$ cat src/rtl/all_pkgs.sv
// rtl/all_pkgs.sv - shared widths, fetch entry type and PC step for the fetch path
package all_pkgs;

  localparam int WIDTH   = 32;
  localparam int PC_STEP = 4;

  typedef struct packed {
    logic [WIDTH-1:0] pc;
    logic [WIDTH-1:0] instr;
  } fetch_entry_t;

endpackage

$ cat src/rtl/fetch_fifo.sv
// rtl/fetch_fifo.sv - DEPTH-entry instruction queue with synchronous clear
module fetch_fifo
  import all_pkgs::*;
#(
  parameter int DW    = $bits(fetch_entry_t),
  parameter int DEPTH = 4,
  parameter int AW    = $clog2(DEPTH),
  parameter int CW    = $clog2(DEPTH + 1)
) (
  input  logic          clk,
  input  logic          rst,
  input  logic          clear,
  input  logic          push,
  input  logic [DW-1:0] push_data,
  input  logic          pop,
  output logic [DW-1:0] pop_data,
  output logic [CW-1:0] count,
  output logic          empty,
  output logic          full
);

  logic [DW-1:0] mem_q [DEPTH];
  logic [AW-1:0] wr_ptr_q, wr_ptr_d;
  logic [AW-1:0] rd_ptr_q, rd_ptr_d;
  logic [CW-1:0] count_q, count_d;
  logic          do_push, do_pop;

  assign empty    = (count_q == '0);
  assign full     = (count_q == CW'(DEPTH));
  assign count    = count_q;
  assign pop_data = mem_q[rd_ptr_q];

  // A push into a full queue is legal only when the head leaves in the same cycle.
  assign do_push = push && (!full || pop);
  assign do_pop  = pop && !empty;

  always_comb begin
    wr_ptr_d = wr_ptr_q;
    rd_ptr_d = rd_ptr_q;
    count_d  = count_q;
    if (clear) begin
      wr_ptr_d = '0;
      rd_ptr_d = '0;
      count_d  = '0;
    end else begin
      if (do_push) wr_ptr_d = wr_ptr_q + AW'(1);
      if (do_pop)  rd_ptr_d = rd_ptr_q + AW'(1);
      count_d = count_q + CW'(do_push) - CW'(do_pop);
    end
  end

  always_ff @(posedge clk or posedge rst) begin
    if (rst) begin
      wr_ptr_q <= '0;
      rd_ptr_q <= '0;
      count_q  <= '0;
    end else begin
      wr_ptr_q <= wr_ptr_d;
      rd_ptr_q <= rd_ptr_d;
      count_q  <= count_d;
    end
  end

  always_ff @(posedge clk) begin
    if (do_push && !clear) mem_q[wr_ptr_q] <= push_data;
  end

endmodule

$ cat src/rtl/fetch_queue_stage.sv
// rtl/fetch_queue_stage.sv - credit-based pipelined instruction fetch feeding a decode queue
module fetch_queue_stage
  import all_pkgs::*;
#(
  parameter int                WIDTH           = all_pkgs::WIDTH,
  parameter int                DEPTH           = 4,
  parameter int                MAX_OUTSTANDING = 2,
  parameter logic [WIDTH-1:0]  RESET_PC        = '0
) (
  input  logic             clk,
  input  logic             rst,
  input  logic             flush,
  input  logic [WIDTH-1:0] flush_pc,
  output logic             imem_req,
  output logic [WIDTH-1:0] imem_addr,
  input  logic             imem_gnt,
  input  logic             imem_rvalid,
  input  logic [WIDTH-1:0] imem_rdata,
  output logic             instr_valid,
  input  logic             instr_ready,
  output logic [WIDTH-1:0] pc_out,
  output logic [WIDTH-1:0] instr_out
);

  localparam int CW = $clog2(DEPTH + 1);

  logic [WIDTH-1:0]   fetch_pc_q, fetch_pc_d;
  logic [WIDTH-1:0]   resp_pc_q, resp_pc_d;
  logic [CW-1:0]      outst_q, outst_d;
  logic [CW-1:0]      discard_q, discard_d;

  logic [CW-1:0]      fifo_count;
  logic               fifo_empty, fifo_full;
  logic [2*WIDTH-1:0] head;
  logic [CW:0]        in_use;
  logic               fire, rv_ok, keep;

  // Slots already promised (queued + in flight) bound new requests so a kept response always fits.
  assign in_use   = {1'b0, fifo_count} + {1'b0, outst_q};
  assign imem_req = !rst && !flush && !fifo_full
                    && (outst_q < CW'(MAX_OUTSTANDING))
                    && (in_use < (CW+1)'(DEPTH));
  assign imem_addr = fetch_pc_q;

  assign fire  = imem_req && imem_gnt;
  assign rv_ok = imem_rvalid && (outst_q != '0);
  assign keep  = rv_ok && !flush && (discard_q == '0);

  always_comb begin
    outst_d    = outst_q + CW'(fire) - CW'(rv_ok);
    discard_d  = discard_q;
    fetch_pc_d = fetch_pc_q;
    resp_pc_d  = resp_pc_q;
    if (flush) begin
      // Everything still in flight belongs to the old path, minus a response retiring right now.
      discard_d  = outst_q - CW'(rv_ok);
      fetch_pc_d = flush_pc;
      resp_pc_d  = flush_pc;
    end else begin
      if (rv_ok && (discard_q != '0)) discard_d = discard_q - CW'(1);
      if (fire) fetch_pc_d = fetch_pc_q + WIDTH'(PC_STEP);
      if (keep) resp_pc_d  = resp_pc_q + WIDTH'(PC_STEP);
    end
  end

  always_ff @(posedge clk or posedge rst) begin
    if (rst) begin
      fetch_pc_q <= RESET_PC;
      resp_pc_q  <= RESET_PC;
      outst_q    <= '0;
      discard_q  <= '0;
    end else begin
      fetch_pc_q <= fetch_pc_d;
      resp_pc_q  <= resp_pc_d;
      outst_q    <= outst_d;
      discard_q  <= discard_d;
    end
  end

  fetch_fifo #(
    .DW    (2 * WIDTH),
    .DEPTH (DEPTH)
  ) u_fifo (
    .clk       (clk),
    .rst       (rst),
    .clear     (flush),
    .push      (keep),
    .push_data ({resp_pc_q, imem_rdata}),
    .pop       (instr_valid && instr_ready),
    .pop_data  (head),
    .count     (fifo_count),
    .empty     (fifo_empty),
    .full      (fifo_full)
  );

  assign instr_valid = !fifo_empty && !flush;
  assign pc_out      = instr_valid ? head[2*WIDTH-1:WIDTH] : '0;
  assign instr_out   = instr_valid ? head[WIDTH-1:0]       : '0;

endmodule

$ cat config.mk
export PLATFORM = ihp-sg13g2
export DESIGN_NAME = fetch_queue_stage
export DESIGN_NICKNAME = d
export VERILOG_FILES = /design/src/rtl/all_pkgs.sv /design/src/rtl/fetch_fifo.sv /design/src/rtl/fetch_queue_stage.sv
export SDC_FILE = /design/constraint.sdc
export NUM_CORES = 1
export LEC_CHECK = 0
export BUFFER_PORTS_ARGS = -buffer_cell sg13g2_buf_2
export CAP_MARGIN = 20
export CORE_MARGIN = 20
export CORE_UTILIZATION = 35
export CTS_CLUSTER_DIAMETER = 150
export DETAILED_ROUTE_END_ITERATION = 10
export SETUP_SLACK_MARGIN = 0.1
export SLEW_MARGIN = 10
export SYNTH_ARGS = -nofsm -noshare
export SYNTH_HDL_FRONTEND = slang
export SYNTH_HIERARCHICAL = 1
export SYNTH_SLANG_ARGS = --single-unit
$ cat constraint.sdc
create_clock -name clk -period 2.4 [get_ports clk]
set_input_delay 0.36 -clock clk [delete_from_list [all_inputs] [get_ports clk]]
set_output_delay 0.36 -clock clk [all_outputs]
set_load 0.005 [all_outputs]
Yosys cells after proc, flatten, opt, wreduce, memory -nomap -nowiden

Memories as Yosys holds them, arrays and structs flattened.
Cells that the tools add are included.
Widths: inputs -> output; s select.

Output and inout bits: 98
Flip-flop bits (word level): 77
Input port bits: 70
Bits in latches: 0
Word-level logic and storage cells: 65
Bits in writable memories: 256
Memory bits (read-only): 0
Memories kept: 1

Shifts and indexed selects: 0
Muxes and demuxes: 15
$add $sub $neg: 11
Reductions and logical operators: 28
Multiply operators: 0
Bitwise gates (word level): 0
Div/mod/pow operators: 0
Equal/unequal tests: 1
$lt $le $gt $ge: 2

Memories:

| name         | depth | width | read ports | clocked after Yosys merged registers in | wr ports | RTL line         | RTL |
|---|---|---|---|---|---|---|---|
| u_fifo.mem_q | 4     | 64    | 1          | 0                                       | 1        | fetch_fifo.sv:22 | `logic [DW-1:0] mem_q [DEPTH];` |

Operator list:

| operator              | count |
|---|---|
| $mux 32               | 6 |
| $add 32x3->32 const B | 2 |
| $logic_and 1x1->1     | 14 |
| $reduce_bool 2->1     | 5 |
| $mux 3                | 3 |
| $sub 3x1->3           | 3 |
| $mux 2                | 4 |
| $add 3x1->3           | 2 |
| $logic_not 3->1       | 2 |
| $reduce_bool 3->1     | 2 |
| $add 2x1->2 const B   | 2 |
| $add 3x3->4           | 1 |
| $logic_not 1->1       | 4 |
| $lt 4x3->1 const B    | 1 |
| $eq 3x3->1 const B    | 1 |
| $lt 3x2->1 const B    | 1 |
| $sub 3x1->3 const B   | 1 |
| $mux 1                | 2 |
| $logic_or 1x1->1      | 1 |

Depth between registers and ports, before layout

Gate-level depths: netlist of the first run.

Depth in word-level cells: 9
Mapped depth: 12
Gate-level depth less buffers: 7

Cells and area by module

The synthesis of the first run kept the hierarchy.

By module, submodules not included:

| module            | area each (sq um) | seq. area each (sq um) | cells an instance | times used |
|---|---|---|---|---|
| fetch_fifo        | 21457.1           | 12884.1                | 681               | 1 |
| fetch_queue_stage | 7935.9            | 3331.2                 | 515               | 1 |

Worst setup path before layout of the first run

Ideal clock, no wire load.

Path type: input port to flip-flop
Start point: in flush
End point: mem u_fifo/mem_q[0][34] (netlist bit)
Path slack: 555 ps
Data required time: 2278 ps
Buffers on the path: 6
Arrival time: 1722 ps
Library setup time: 122 ps
Stages: 12
Cells stage by stage: buf_1 buf_1 nor2_1 buf_1 and2_1 buf_4 nor2b_2 a21o_1 nor4_2 buf_8 buf_16 mux2_1

Cells in the longest elaborated chain, start to end: 8
Elaborated cells between the ends (all ways): 10
Those cells by class: mux: 2; reduce/logical: 8

RTL lines:

| what                           | RTL line                                                           | RTL |
|---|---|---|
| start, declared                | fetch_queue_stage.sv:12                                            | `input logic flush,` |
| $logic_not 1->1 *              | fetch_fifo.sv:65, fetch_queue_stage.sv:47, fetch_queue_stage.sv:96 |  |
| $logic_and 1x1->1              | fetch_queue_stage.sv:96                                            | `assign instr_valid = !fifo_empty && !flush;` |
| $logic_and 1x1->1              | fetch_queue_stage.sv:89                                            | `.pop (instr_valid && instr_ready),` |
| $logic_or 1x1->1               | fetch_fifo.sv:34                                                   | `assign do_push = push && (!full \|\| pop);` |
| $logic_and 1x1->1              | fetch_fifo.sv:34                                                   |  |
| $logic_and 1x1->1 *            | fetch_fifo.sv:65                                                   | `if (do_push && !clear) mem_q[wr_ptr_q] <= push_data;` |
| $mux 1 *                       | fetch_fifo.sv:65                                                   |  |
| $mux 1 (implied by the code) * | fetch_fifo.sv:65                                                   |  |
| end, declared                  | fetch_fifo.sv:22                                                   |  |

Mark *: on every way between the ends. The rest lies on a longest branch, timed or not.

Worst setup path after layout of the first run

Start point: reg u_fifo.count_q[0] (netlist: u_fifo/count[0])
End point: out instr_out[21]

Cells in the longest elaborated chain, start to end: 4

RTL lines:

| what                   | RTL line                | RTL |
|---|---|---|
| start, declared        | fetch_fifo.sv:25        | `logic [CW-1:0] count_q, count_d;` |
| start signal, assigned | fetch_fifo.sv:60        | `count_q <= count_d;` |
| $logic_not 3->1        | fetch_fifo.sv:28        | `assign empty = (count_q == '0);` |
| named net fifo_empty   | fetch_queue_stage.sv:33 | `logic fifo_empty, fifo_full;` |
| $logic_not 1->1        | fetch_queue_stage.sv:96 |  |
| $logic_and 1x1->1      | fetch_queue_stage.sv:96 |  |
| $mux 32                | fetch_queue_stage.sv:98 | `assign instr_out = instr_valid ? head[WIDTH-1:0] : '0;` |
| end, declared          | fetch_queue_stage.sv:22 | `output logic [WIDTH-1:0] instr_out` |

The timed path passes the listed nets, and every way through them passes these cells.

==> metrics.md, run 1 <==
| Metric | Value |
|---|---|
| Total gr overflow | `0` |
| Synth area leader | `dfrbpq_1` |
| Core area | `0.08206 mm²` |
| Worst path required time | `2.04 ns` |
| Via-to-Cell Ratio | `6.039` |
| DR vias | `10441` |
| Synth Cell Area | `0.02939 mm²` |
| Cells after Synth | `1196` |
| Post-synth top area share | `55.17%` |
| Sequential fraction of the synthesis area | `55.17%` |
| Clk sinks | `331` |
| YS warnings | `4` |
| Critical Path Fanout Max | `8` |
| Outcome | `finished, final reports clean` |
| RSZ-0062 raised after global routing | `no` |
| Post-cts repair resize count | `0` |
| Port bufs | `167` |
| Crit path DAT | `1.64 ns` |
| Clock Root Buffer | `buf_16` |
| Sequential Area | `0.01622 mm²` |
| Slew HR | `82.76%` |
| Post-Route WL | `56.88 mm` |
| Io pins | `168` |
| Clock share of power | `34.4%` |
| CP Capture Type | `primary output` |
| Slew @ Worst Pin | `0.4323 ns` |
| CTS tree | `built` |
| Commonest cells in the netlist | `dfrbpq_1, mux2_1, and2_1` |
| Fillers | `4737` |
| Syn_area_per_cell | `24.58 µm²` |
| Final core utilization | `42.78%` |
| Int Power | `0.01274 W` |
| Sw frac | `16.37%` |
| Nets@finish | `1794` |
| Share of cells above drive strength 1 | `14.63%` |
| Gate power share | `8.3%` |
| Number of antenna violations at the first check in global routing | `0` |
| Gpl congestion | `0.5180` |
| Die Y | `329.8 µm` |
| Peak supply drop | `4904 µV` |
| Pins over their fanout limit | `0` |
| Final hold vios | `0` |
| Synth Register Bits | `331` |
| Hold WC Path Type | `input pin to register` |
| Largest net degree at the start of global routing | `9` |
| Critical Path Start Type | `register` |
| Placement Cell Area | `0.03247 mm²` |
| Die width | `329.8 µm` |
| P per Cell Area | `434.3 mW/mm²` |
| Min Tclk post-route | `1.995 ns` |
| Reg power frac | `57.3%` |
| F_max | `501.2 MHz` |
| Post-CTS setup buffers | `0` |
| Fin Setup TNS | `0 ns` |
| Count leader, synth | `dfrbpq_1` |
| Tap cell count | `0` |
| Cell variety after synth | `39` |
| Global-route wire length before repair | `85.13 mm` |
| P&R area growth vs syn | `19.43%` |
| Hold-fix buffers, CTS | `0` |
| Cts bufs inserted | `51` |
| P_leak | `3166 nW` |
| Max Root-Sink Buffers | `3` |
| Setup violators final | `0` |
| P_sw | `0.002496 W` |
| Max-slew violation count | `0` |
| Type of the worst setup path | `register to primary output` |
| Detailed placement HPWL | `43.65 mm` |
| GRT Util Overall | `6.785%` |
| Final instance area | `0.03510 mm²` |
| Die area | `0.1088 mm²` |
| Htree depth | `3` |
| Starting DRT DRC Count | `419` |
| Pre-antenna DRT Iters | `4` |
| Clk slew on worst S/H paths | `0.02 ns` |
| Remaining design rule violation count | `0` |
| Tcrit/Tclk final | `83.13%` |
| Wire per inst | `32.90 µm` |
| Largest cells by area after synthesis | `dfrbpq_1, mux2_1, mux4_1, and2_1, buf_8` |
| Site row count | `75` |
| Area of the multi-input gates | `0.01173 mm²` |
| Final ANT Viol Nets | `0` |
| Max_cap viols | `0` |
| Ant. Diodes | `0` |
| Initial Util | `35.82%` |
| Later-pin clock latency in the skew report | `0.28 ns` |
| Overall power | `0.01524 W` |
| Main synth FF type | `dfrbpq_1` |
| Vias in the first global route | `11358` |
| Worst Skew | `0.007898 ns` |
==> state kept, by name (all words and copies together), names as in the netlist <==
| signal | cells |
|---|---|
| u_fifo/mem_q | 256 |
| imem_addr | 31 |
| resp_pc_q | 31 |
| discard_q | 3 |
| outst_q | 3 |
| u_fifo/count | 3 |
| u_fifo/rd_ptr_q | 2 |
| u_fifo/wr_ptr_q | 2 |
==> path summary, 6_finish.rpt <==
kind                                     start                  end  slack [ns]  cells past startpoint
max in group asynchronous                  rst        resp_pc_q[20]        1.38                      4
max                            u_fifo/count[0]        instr_out[21]        0.40                      7
min in group asynchronous                  rst         resp_pc_q[5]        0.46                      2
min reg2reg                u_fifo/mem_q[2][14]  u_fifo/mem_q[2][14]        0.31                      1
min                               flush_pc[21]        resp_pc_q[21]        0.26                      3
max reg2reg                    u_fifo/count[0]  u_fifo/mem_q[0][45]        0.49                      9
==> kinds of logic after synthesis <==
group / Yosys count / share of synthesized area, %
AND/OR/NAND/NOR: 304 / 9.957
flip-flops: 331 / 55.17
multiplexers: 343 / 25.52
other: 1 / 0.02469
AO/OA/AOI/OAI: 69 / 2.295
buffers and inverters: 105 / 4.914
XOR/XNOR: 43 / 2.123
==> power by group through the flow <==
stage | registers (W) | clock network, W | logic [W]
2_1_floorplan | 0.00867 | 0 | 0.000991
3_3_place_gp | 0.00878 | 0 | 0.00124
3_5_place_dp | 0.00880 | 0 | 0.00126
4_1_cts | 0.00874 | 0.00530 | 0.00127
5_1_grt | 0.00880 | 0.00550 | 0.00138
6_report | 0.00874 | 0.00524 | 0.00126
==> critical path: stages (launching register included) <==
cell and delay [ns]:
dfrbpq_1 0.22, nor3_1 0.09, nor2_1 0.17, buf_1 0.29, buf_1 0.20, buf_1 0.17, and2_1 0.12, buf_2 0.07
==> layer usage <==
layer	GRT usage [%]	routed length, µm	vias to the layer above
Metal5	0	6	-
Metal4	0	515	3
Metal3	11.64	26870	117
Metal2	15.89	29490	4836
Metal1	-	-	5485
==> per-stage QoR <==
step                      hold slack, ns  setup slack, ns  cells
final                             0.2621           0.4048   1729
after global routing              0.2284           0.1389   1729
after CTS                         0.2256           0.2925   1729
after detailed placement          0.3026           0.3312   1671
after global placement            0.2988           0.3828   1671
after floorplan                   0.2850           0.5554   1451
==> cell type report <==
| type | count | share of cell area [%] |
|---|---|---|
| clock buffer | 58 | 7.495 |
| tie | 256 | 5.293 |
| inverter | 18 | 0.2791 |
| sequential | 331 | 46.19 |
| timing repair buffer | 307 | 7.334 |
| multi-input combinational | 759 | 33.41 |
==> cell usage in the layout (no fill, tap or decap), types with 14 or more instances in the layout <==
master    Yosys  routed
dfrbpq_1    331     331
mux2_1      279     279
tiehi         1     256
buf_2        11     179
buf_1        37     125
and2_1       76      76
mux4_1       64      64
buf_16        6      58
nand2_1      43      43
o21ai_1      41      41
nand3_1      38      38
nand4_1      35      35
xnor2_1      24      24
xor2_1       19      19
nor3_1       18      18
inv_1        18      18
nor2_1       15      15
nand2b_1     14      14
(Power assumes the default switching activity.)
==> run 2: changes to the inputs <==
==> constraint.sdc (replaced) <==
create_clock -name clk -period 1.7 [get_ports clk]
set_input_delay 0.255 -clock clk [delete_from_list [all_inputs] [get_ports clk]]
set_output_delay 0.255 -clock clk [all_outputs]
set_load 0.005 [all_outputs]
==> run 2 against run 1 <==
Compared with the run above:
- cell count up 2.7%
- non-clock buffer count up 47
- register-to-register slack worse by 0.31 ns
- hold slack worse by 0.092 ns
- die area unchanged
- first-iteration DRC count up 1.7%
- worst setup slack worse by 0.22 ns
- critical path depth up 3
- critical path type is now register to register
- largest cell class unchanged
- largest power group unchanged
==> metrics.md, run 2 (synthesized netlist as in run 1, its figures left out) <==
| Metric | Value |
|---|---|
| F_max | `659.0 MHz` |
| CP peak stage delay | `0.21 ns` |
| Final instance area | `0.03623 mm²` |
| WP depth | `10` |
| Worst Skew | `0.006898 ns` |
| Vias in the first global route | `11493` |
| Gpl congestion | `0.5156` |
| Final hold vios | `0` |
| CP delay by family, top | `simple AND/OR/NAND/NOR gates` |
| Via-to-Cell Ratio | `5.949` |
| Global-route wire length before repair | `86.81 mm` |
| Setup violators final | `0` |
| Largest reg by FF count | `u_fifo/mem_q` |
| Total gr overflow | `0` |
| Starting DRT DRC Count | `426` |
| Pre-antenna DRT Iters | `4` |
| Outcome | `finished, final reports clean` |
| Most frequent cells in the layout | `dfrbpq_1, mux2_1, tiehi` |
| Non-Filler Instances | `1776` |
| Share of cells above drive strength 1 | `18.81%` |
| Max_cap viols | `0` |
| CTS tree | `built` |
| Largest net degree at the start of global routing | `9` |
| Crit path DAT | `1.68 ns` |
| Hold_ws | `0.1697 ns` |
| Tcrit/Tclk final | `89.26%` |
| Placement Cell Area | `0.03300 mm²` |
| Critical path buffer and inverter count | `4` |
| Min Tclk post-route | `1.518 ns` |
| DR vias | `10565` |
| Remaining design rule violation count | `0` |
| Metal2 WL | `30.54 mm` |
| End of the worst hold path | `resp_pc_q[0]` |
| Crit path cell chain | `or2_1 -> or3_1 -> nor2_2 -> inv_1 -> a21o_1 -> nor4_2 -> buf_2 -> buf_8 -> buf_8 -> mux2_1` |
| Most common cell after layout, fill and taps aside | `dfrbpq_1` |
| Die area | `0.1088 mm²` |
| Slew @ Worst Pin | `0.3878 ns` |
| Placed Cells | `1694` |
| Hold path startpoint | `flush_pc[0]` |
| Number of antenna violations at the first check in global routing | `0` |
| Wire per inst | `32.58 µm` |
| Max-slew violation count | `0` |
| P_leak | `3124 nW` |
| CP Capture Type | `register` |
| Hold-fix buffers, CTS | `0` |
| Site row count | `75` |
| Pre-CTS setup slack | `0.03761 ns` |
| Later-pin clock latency in the skew report | `0.28 ns` |
| Type of the worst setup path | `register to register` |
| RSZ-0062 raised after global routing | `yes` |
| Htree depth | `3` |
| Critical Path Fanout Max | `6` |
| P&R area growth vs syn | `23.25%` |
| Clk slew on worst S/H paths | `0.02 ns` |
| Worst path required time | `1.86 ns` |
| GRT Util Overall | `6.901%` |
| Initial Util | `35.82%` |
| Slew HR | `84.53%` |
| FF-to-FF path depth | `10` |
| Die width | `329.8 µm` |
| Clk sinks | `331` |
| Critical Path Start Type | `register` |
| Most common cell on crit path | `buf_8` |
| Fin Setup TNS | `0 ns` |
| Core area | `0.08206 mm²` |
| Clock Root Buffer | `buf_16` |
| Pins over their fanout limit | `0` |
| Worst path slowest cell | `nor4_2` |
| Ant. Diodes | `0` |
| Max reg flops | `256` |
| Die Y | `329.8 µm` |
| Io pins | `168` |
| Final worst slack | `0.1825 ns` |
| Final ANT Viol Nets | `0` |
| Peak supply drop | `9984 µV` |
| P per Cell Area | `595.5 mW/mm²` |
| Nets@finish | `1841` |
| Reg2Reg Capture Point | `u_fifo/mem_q[0][2]` |
| R2R setup slack | `0.18 ns` |
| Port bufs | `167` |
| Post-Route WL | `57.86 mm` |
| FF-to-FF Start | `discard_q[1]` |
| Detailed placement HPWL | `44.35 mm` |
| Max Root-Sink Buffers | `3` |
| Hold WC Path Type | `input pin to register` |
| Cts bufs inserted | `51` |
| Metal4 routed WL | `639 µm` |
| Worst hold path cell count | `2` |
| Routed length on Metal3 | `26.68 mm` |
| Tap cell count | `0` |
## run 2: cell count changes in the layout (fill, tap and decap cells not counted), sizes merged
cell | before | now
buf | 365 | 412
## run 2: worst max path at each step
stage	start	end	slack, ns
final	discard_q[1]	u_fifo/mem_q[0][2]	0.18
after detailed placement	flush	pc_out[4]	0.04
after global routing	u_fifo/rd_ptr_q[0]	instr_out[30]	0.08
after floorplan	flush	u_fifo/mem_q[0][34]	0.10
after global placement	imem_rvalid	u_fifo/mem_q[0][41]	0.05
after CTS	discard_q[1]	u_fifo/mem_q[2][48]	0.1
## run 2: final cells by class
cell class | count | area, µm²
fill | 4661 | 45830
sequential | 331 | 16220
multi-input combinational | 759 | 11760
timing repair buffer | 354 | 3658
clock buffer | 58 | 2631
tie | 256 | 1858
inverter | 18 | 99.79
## run 2: stage by stage
step | power, W | util (%)
final | 0.02157 | 44.15
after CTS | 0.02165 | 43.64
after floorplan | 0.01365 | -
after global routing | 0.02217 | 44.15
after global placement | 0.01422 | 40.22
after detailed placement | 0.01426 | 40.22
## run 2: worst reg2reg max path: stages, from the launching register on
cell and delay [ns]:
dfrbpq_1 0.19, or2_1 0.13, or3_1 0.16, nor2_2 0.06
inv_1 0.04, a21o_1 0.12, nor4_2 0.21, buf_2 0.16
buf_8 0.09, buf_8 0.08, mux2_1 0.16
## run 2: what timing repair did
item	in CTS	in global routing
gates resized for setup	34	30
setup endpoints to repair	120	294
setup buffers	2	22
pin swaps	1	10
## run 2: where the power goes
part	total (W)	switching (W)	internal [W]
Sequential	0.0123	0.000425	0.0119
Combinational	0.00189	0.000694	0.00120
Clock	0.00737	0.00242	0.00495
Total	0.0216	0.00354	0.0180
## run 2: layer usage
layer | track usage (%) | vias up | part of all wire, %
Metal4 | 0.01177 | 0 | 1.1
Metal5 | 0 | - | 0
Metal1 | - | 5591 | -
Metal2 | 16.55 | 4856 | 53
Metal3 | 11.52 | 118 | 46
==> run 3: changes to the inputs <==
==> constraint.sdc (replaced) <==
create_clock -name clk -period 1.7 [get_ports clk]
set_input_delay 0.255 -clock clk [delete_from_list [all_inputs] [get_ports clk]]
set_output_delay 0.255 -clock clk [all_outputs]
set_load 0.1 [all_outputs]
==> run 3 against run 2 <==
Compared with the run above:
- die area unchanged
- largest cell class unchanged
- clock skew rose by 0.0020 ns
- critical path depth decreased by 1
- clock power about the same
- highest routed layer is now Metal5
- fmax fell by 2.9%
- worst setup slack worse by 0.046 ns
- critical path type unchanged
==> metrics.md, run 3 (synthesized netlist as in run 1, its figures left out) <==
| Metric | Value |
|---|---|
| Outcome | `finished, final reports clean` |
| F_max | `639.7 MHz` |
| Largest net degree at the start of global routing | `9` |
| Most frequent cells in the layout | `dfrbpq_1, mux2_1, tiehi` |
| Critical path buffer and inverter count | `2` |
| Hold WC Path Type | `input pin to register` |
| Hold-fix buffers, CTS | `0` |
| Worst Skew | `0.008895 ns` |
| Worst path slowest cell | `and4_2` |
| Core area | `0.08206 mm²` |
| CTS tree | `built` |
| Vias in the first global route | `11754` |
| Pins over their fanout limit | `0` |
| Remaining design rule violation count | `0` |
| Fillers | `4472` |
| FF-to-FF Start | `u_fifo/count[0]` |
| Peak supply drop | `11210 µV` |
| Die area | `0.1088 mm²` |
| Share of cells above drive strength 1 | `21.14%` |
| Wire per inst | `32.59 µm` |
| Nets@finish | `1844` |
| Ant. Diodes | `0` |
| Final worst slack | `0.1367 ns` |
| Final instance area | `0.03886 mm²` |
| RSZ-0062 raised after global routing | `yes` |
| Crit path launch | `u_fifo/count[0]` |
| Io pins | `168` |
| R2R setup slack | `0.14 ns` |
| Total gr overflow | `0` |
| Number of antenna violations at the first check in global routing | `0` |
| Final ANT Viol Nets | `0` |
| Type of the worst setup path | `register to register` |
| Die Y | `329.8 µm` |
| CP delay by family, top | `simple AND/OR/NAND/NOR gates` |
| Placement Cell Area | `0.03536 mm²` |
| Routed length on Metal3 | `26.85 mm` |
| Max_cap viols | `0` |
| Pre-antenna DRT Iters | `4` |
| Metal4 routed WL | `665 µm` |
| Slew HR | `84.24%` |
| Detailed placement HPWL | `44.57 mm` |
| Hold path startpoint | `flush_pc[18]` |
| Worst hold path cell count | `3` |
| Most common cell after layout, fill and taps aside | `dfrbpq_1` |
| CP Capture Type | `register` |
| Pre-CTS setup slack | `-0.04065 ns` |
| P per Cell Area | `562.9 mW/mm²` |
| Crit path cell chain | `buf_2 -> nor2_2 -> and2_1 -> nor4_2 -> and4_2 -> buf_2 -> and3_2 -> and3_1 -> mux2_1` |
| Gate power share | `10.0%` |
| Global-route wire length before repair | `87.65 mm` |
| DR vias | `10588` |
| Largest reg by FF count | `u_fifo/mem_q` |
| Htree depth | `3` |
| FF-to-FF path depth | `9` |
| Critical Path Fanout Max | `4` |
| Crit path DAT | `1.72 ns` |
| Clock Root Buffer | `buf_16` |
| Reg2Reg Capture Point | `imem_addr[23]` |
| Clk sinks | `331` |
| Critical Path Start Type | `register` |
| Later-pin clock latency in the skew report | `0.28 ns` |
| Initial Util | `35.82%` |
| Metal2 WL | `30.45 mm` |
| Starting DRT DRC Count | `495` |
| Worst path required time | `1.85 ns` |
| Max reg flops | `256` |
| Tap cell count | `0` |
| Max Root-Sink Buffers | `3` |
| Site row count | `75` |
| Sw frac | `17.36%` |
| End of the worst hold path | `resp_pc_q[18]` |
| Port bufs | `167` |
| Setup violators final | `0` |
| Max-slew violation count | `0` |
| Clk slew on worst S/H paths | `0.03 ns` |
| Post-Route WL | `57.97 mm` |
| P_sw | `0.003798 W` |
| GRT Util Overall | `6.918%` |
| Via-to-Cell Ratio | `5.952` |
| Min Tclk post-route | `1.563 ns` |
| CP peak stage delay | `0.28 ns` |
| Clock share of power | `33.6%` |
| P&R area growth vs syn | `32.20%` |
| Int Power | `0.01807 W` |
| Cts bufs inserted | `51` |
| Most common cell on crit path | `buf_2` |
| Reg power frac | `56.3%` |
| Tcrit/Tclk final | `91.96%` |
| P_leak | `3058 nW` |
| Final hold vios | `0` |
| Gpl congestion | `0.5156` |
| Die width | `329.8 µm` |
| Slew @ Worst Pin | `0.3951 ns` |
run 3: cell types whose count changed in the layout (fill, tap and decap cells not counted), moves of 12 or more:
cell      change
and2_1       -26
buf_2        -58
dfrbpq_2     +12
and2_2       +26
buf_16       +72
dfrbpq_1     -12
run 3: worst max path at each step:
stage | endpoint | slack [ns] | cells after the start
global placement | u_fifo/mem_q[0][54] | -0.02 | 10
CTS | instr_out[22] | 0.06 | 5
floorplan | u_fifo/mem_q[0][34] | 0.10 | 12
finish | imem_addr[23] | 0.14 | 9
global route | u_fifo/mem_q[0][4] | 0.04 | 10
detailed placement | u_fifo/mem_q[0][4] | -0.04 | 11
run 3: power by group through the flow:
stage                     combinational (W)  clock [W]  sequential, W
final                               0.00220    0.00735         0.0123
after detailed placement            0.00215          0         0.0124
after CTS                           0.00219    0.00743         0.0123
after global routing                0.00238    0.00770         0.0124
after global placement              0.00213          0         0.0124
after floorplan                     0.00144          0         0.0125
run 3: tightest hold or removal path: stages:
cell and delay (ns):
buf_2 0.07, nand2_1 0.04, o21ai_1 0.04
run 3: metal layers:
layer	GRT usage, %	vias to the layer above	part of all wire, %
Metal1	-	5583	-
Metal2	16.23	4861	53
Metal3	11.81	138	46
Metal4	0.03922	6	1.1
Metal5	0	-	0.0086
run 3: area by class of cell:
cell class	count	area, µm²	share of cell area (%)
tie	256	1858	4.781
sequential	331	16240	41.80
inverter	18	99.79	0.2568
multi-input combinational	759	11790	30.34
clock buffer	58	2631	6.770
timing repair buffer	357	6234	16.04
run 3: timing repair:
item                       in CTS  in global routing
setup buffers                   8                 16
resized for setup              61                 51
pin swaps                       5                 17
setup endpoints to repair     140                252
run 3: stage by stage:
| stage | utilization (%) | setup TNS (ns) | instances | hold slack (ns) | power, W |
|---|---|---|---|---|---|
| 2_1_floorplan | - | 0 | 1451 | 0.2850 | 0.01394 |
| 3_3_place_gp | 43.09 | -0.2199 | 1697 | 0.3076 | 0.01451 |
| 3_5_place_dp | 43.09 | -0.9917 | 1697 | 0.3096 | 0.01456 |
| 4_1_cts | 46.77 | 0 | 1763 | 0.1201 | 0.02195 |
| 5_1_grt | 47.36 | 0 | 1779 | 0.1339 | 0.02249 |
| 6_report | 47.36 | 0 | 1779 | 0.1673 | 0.02188 |
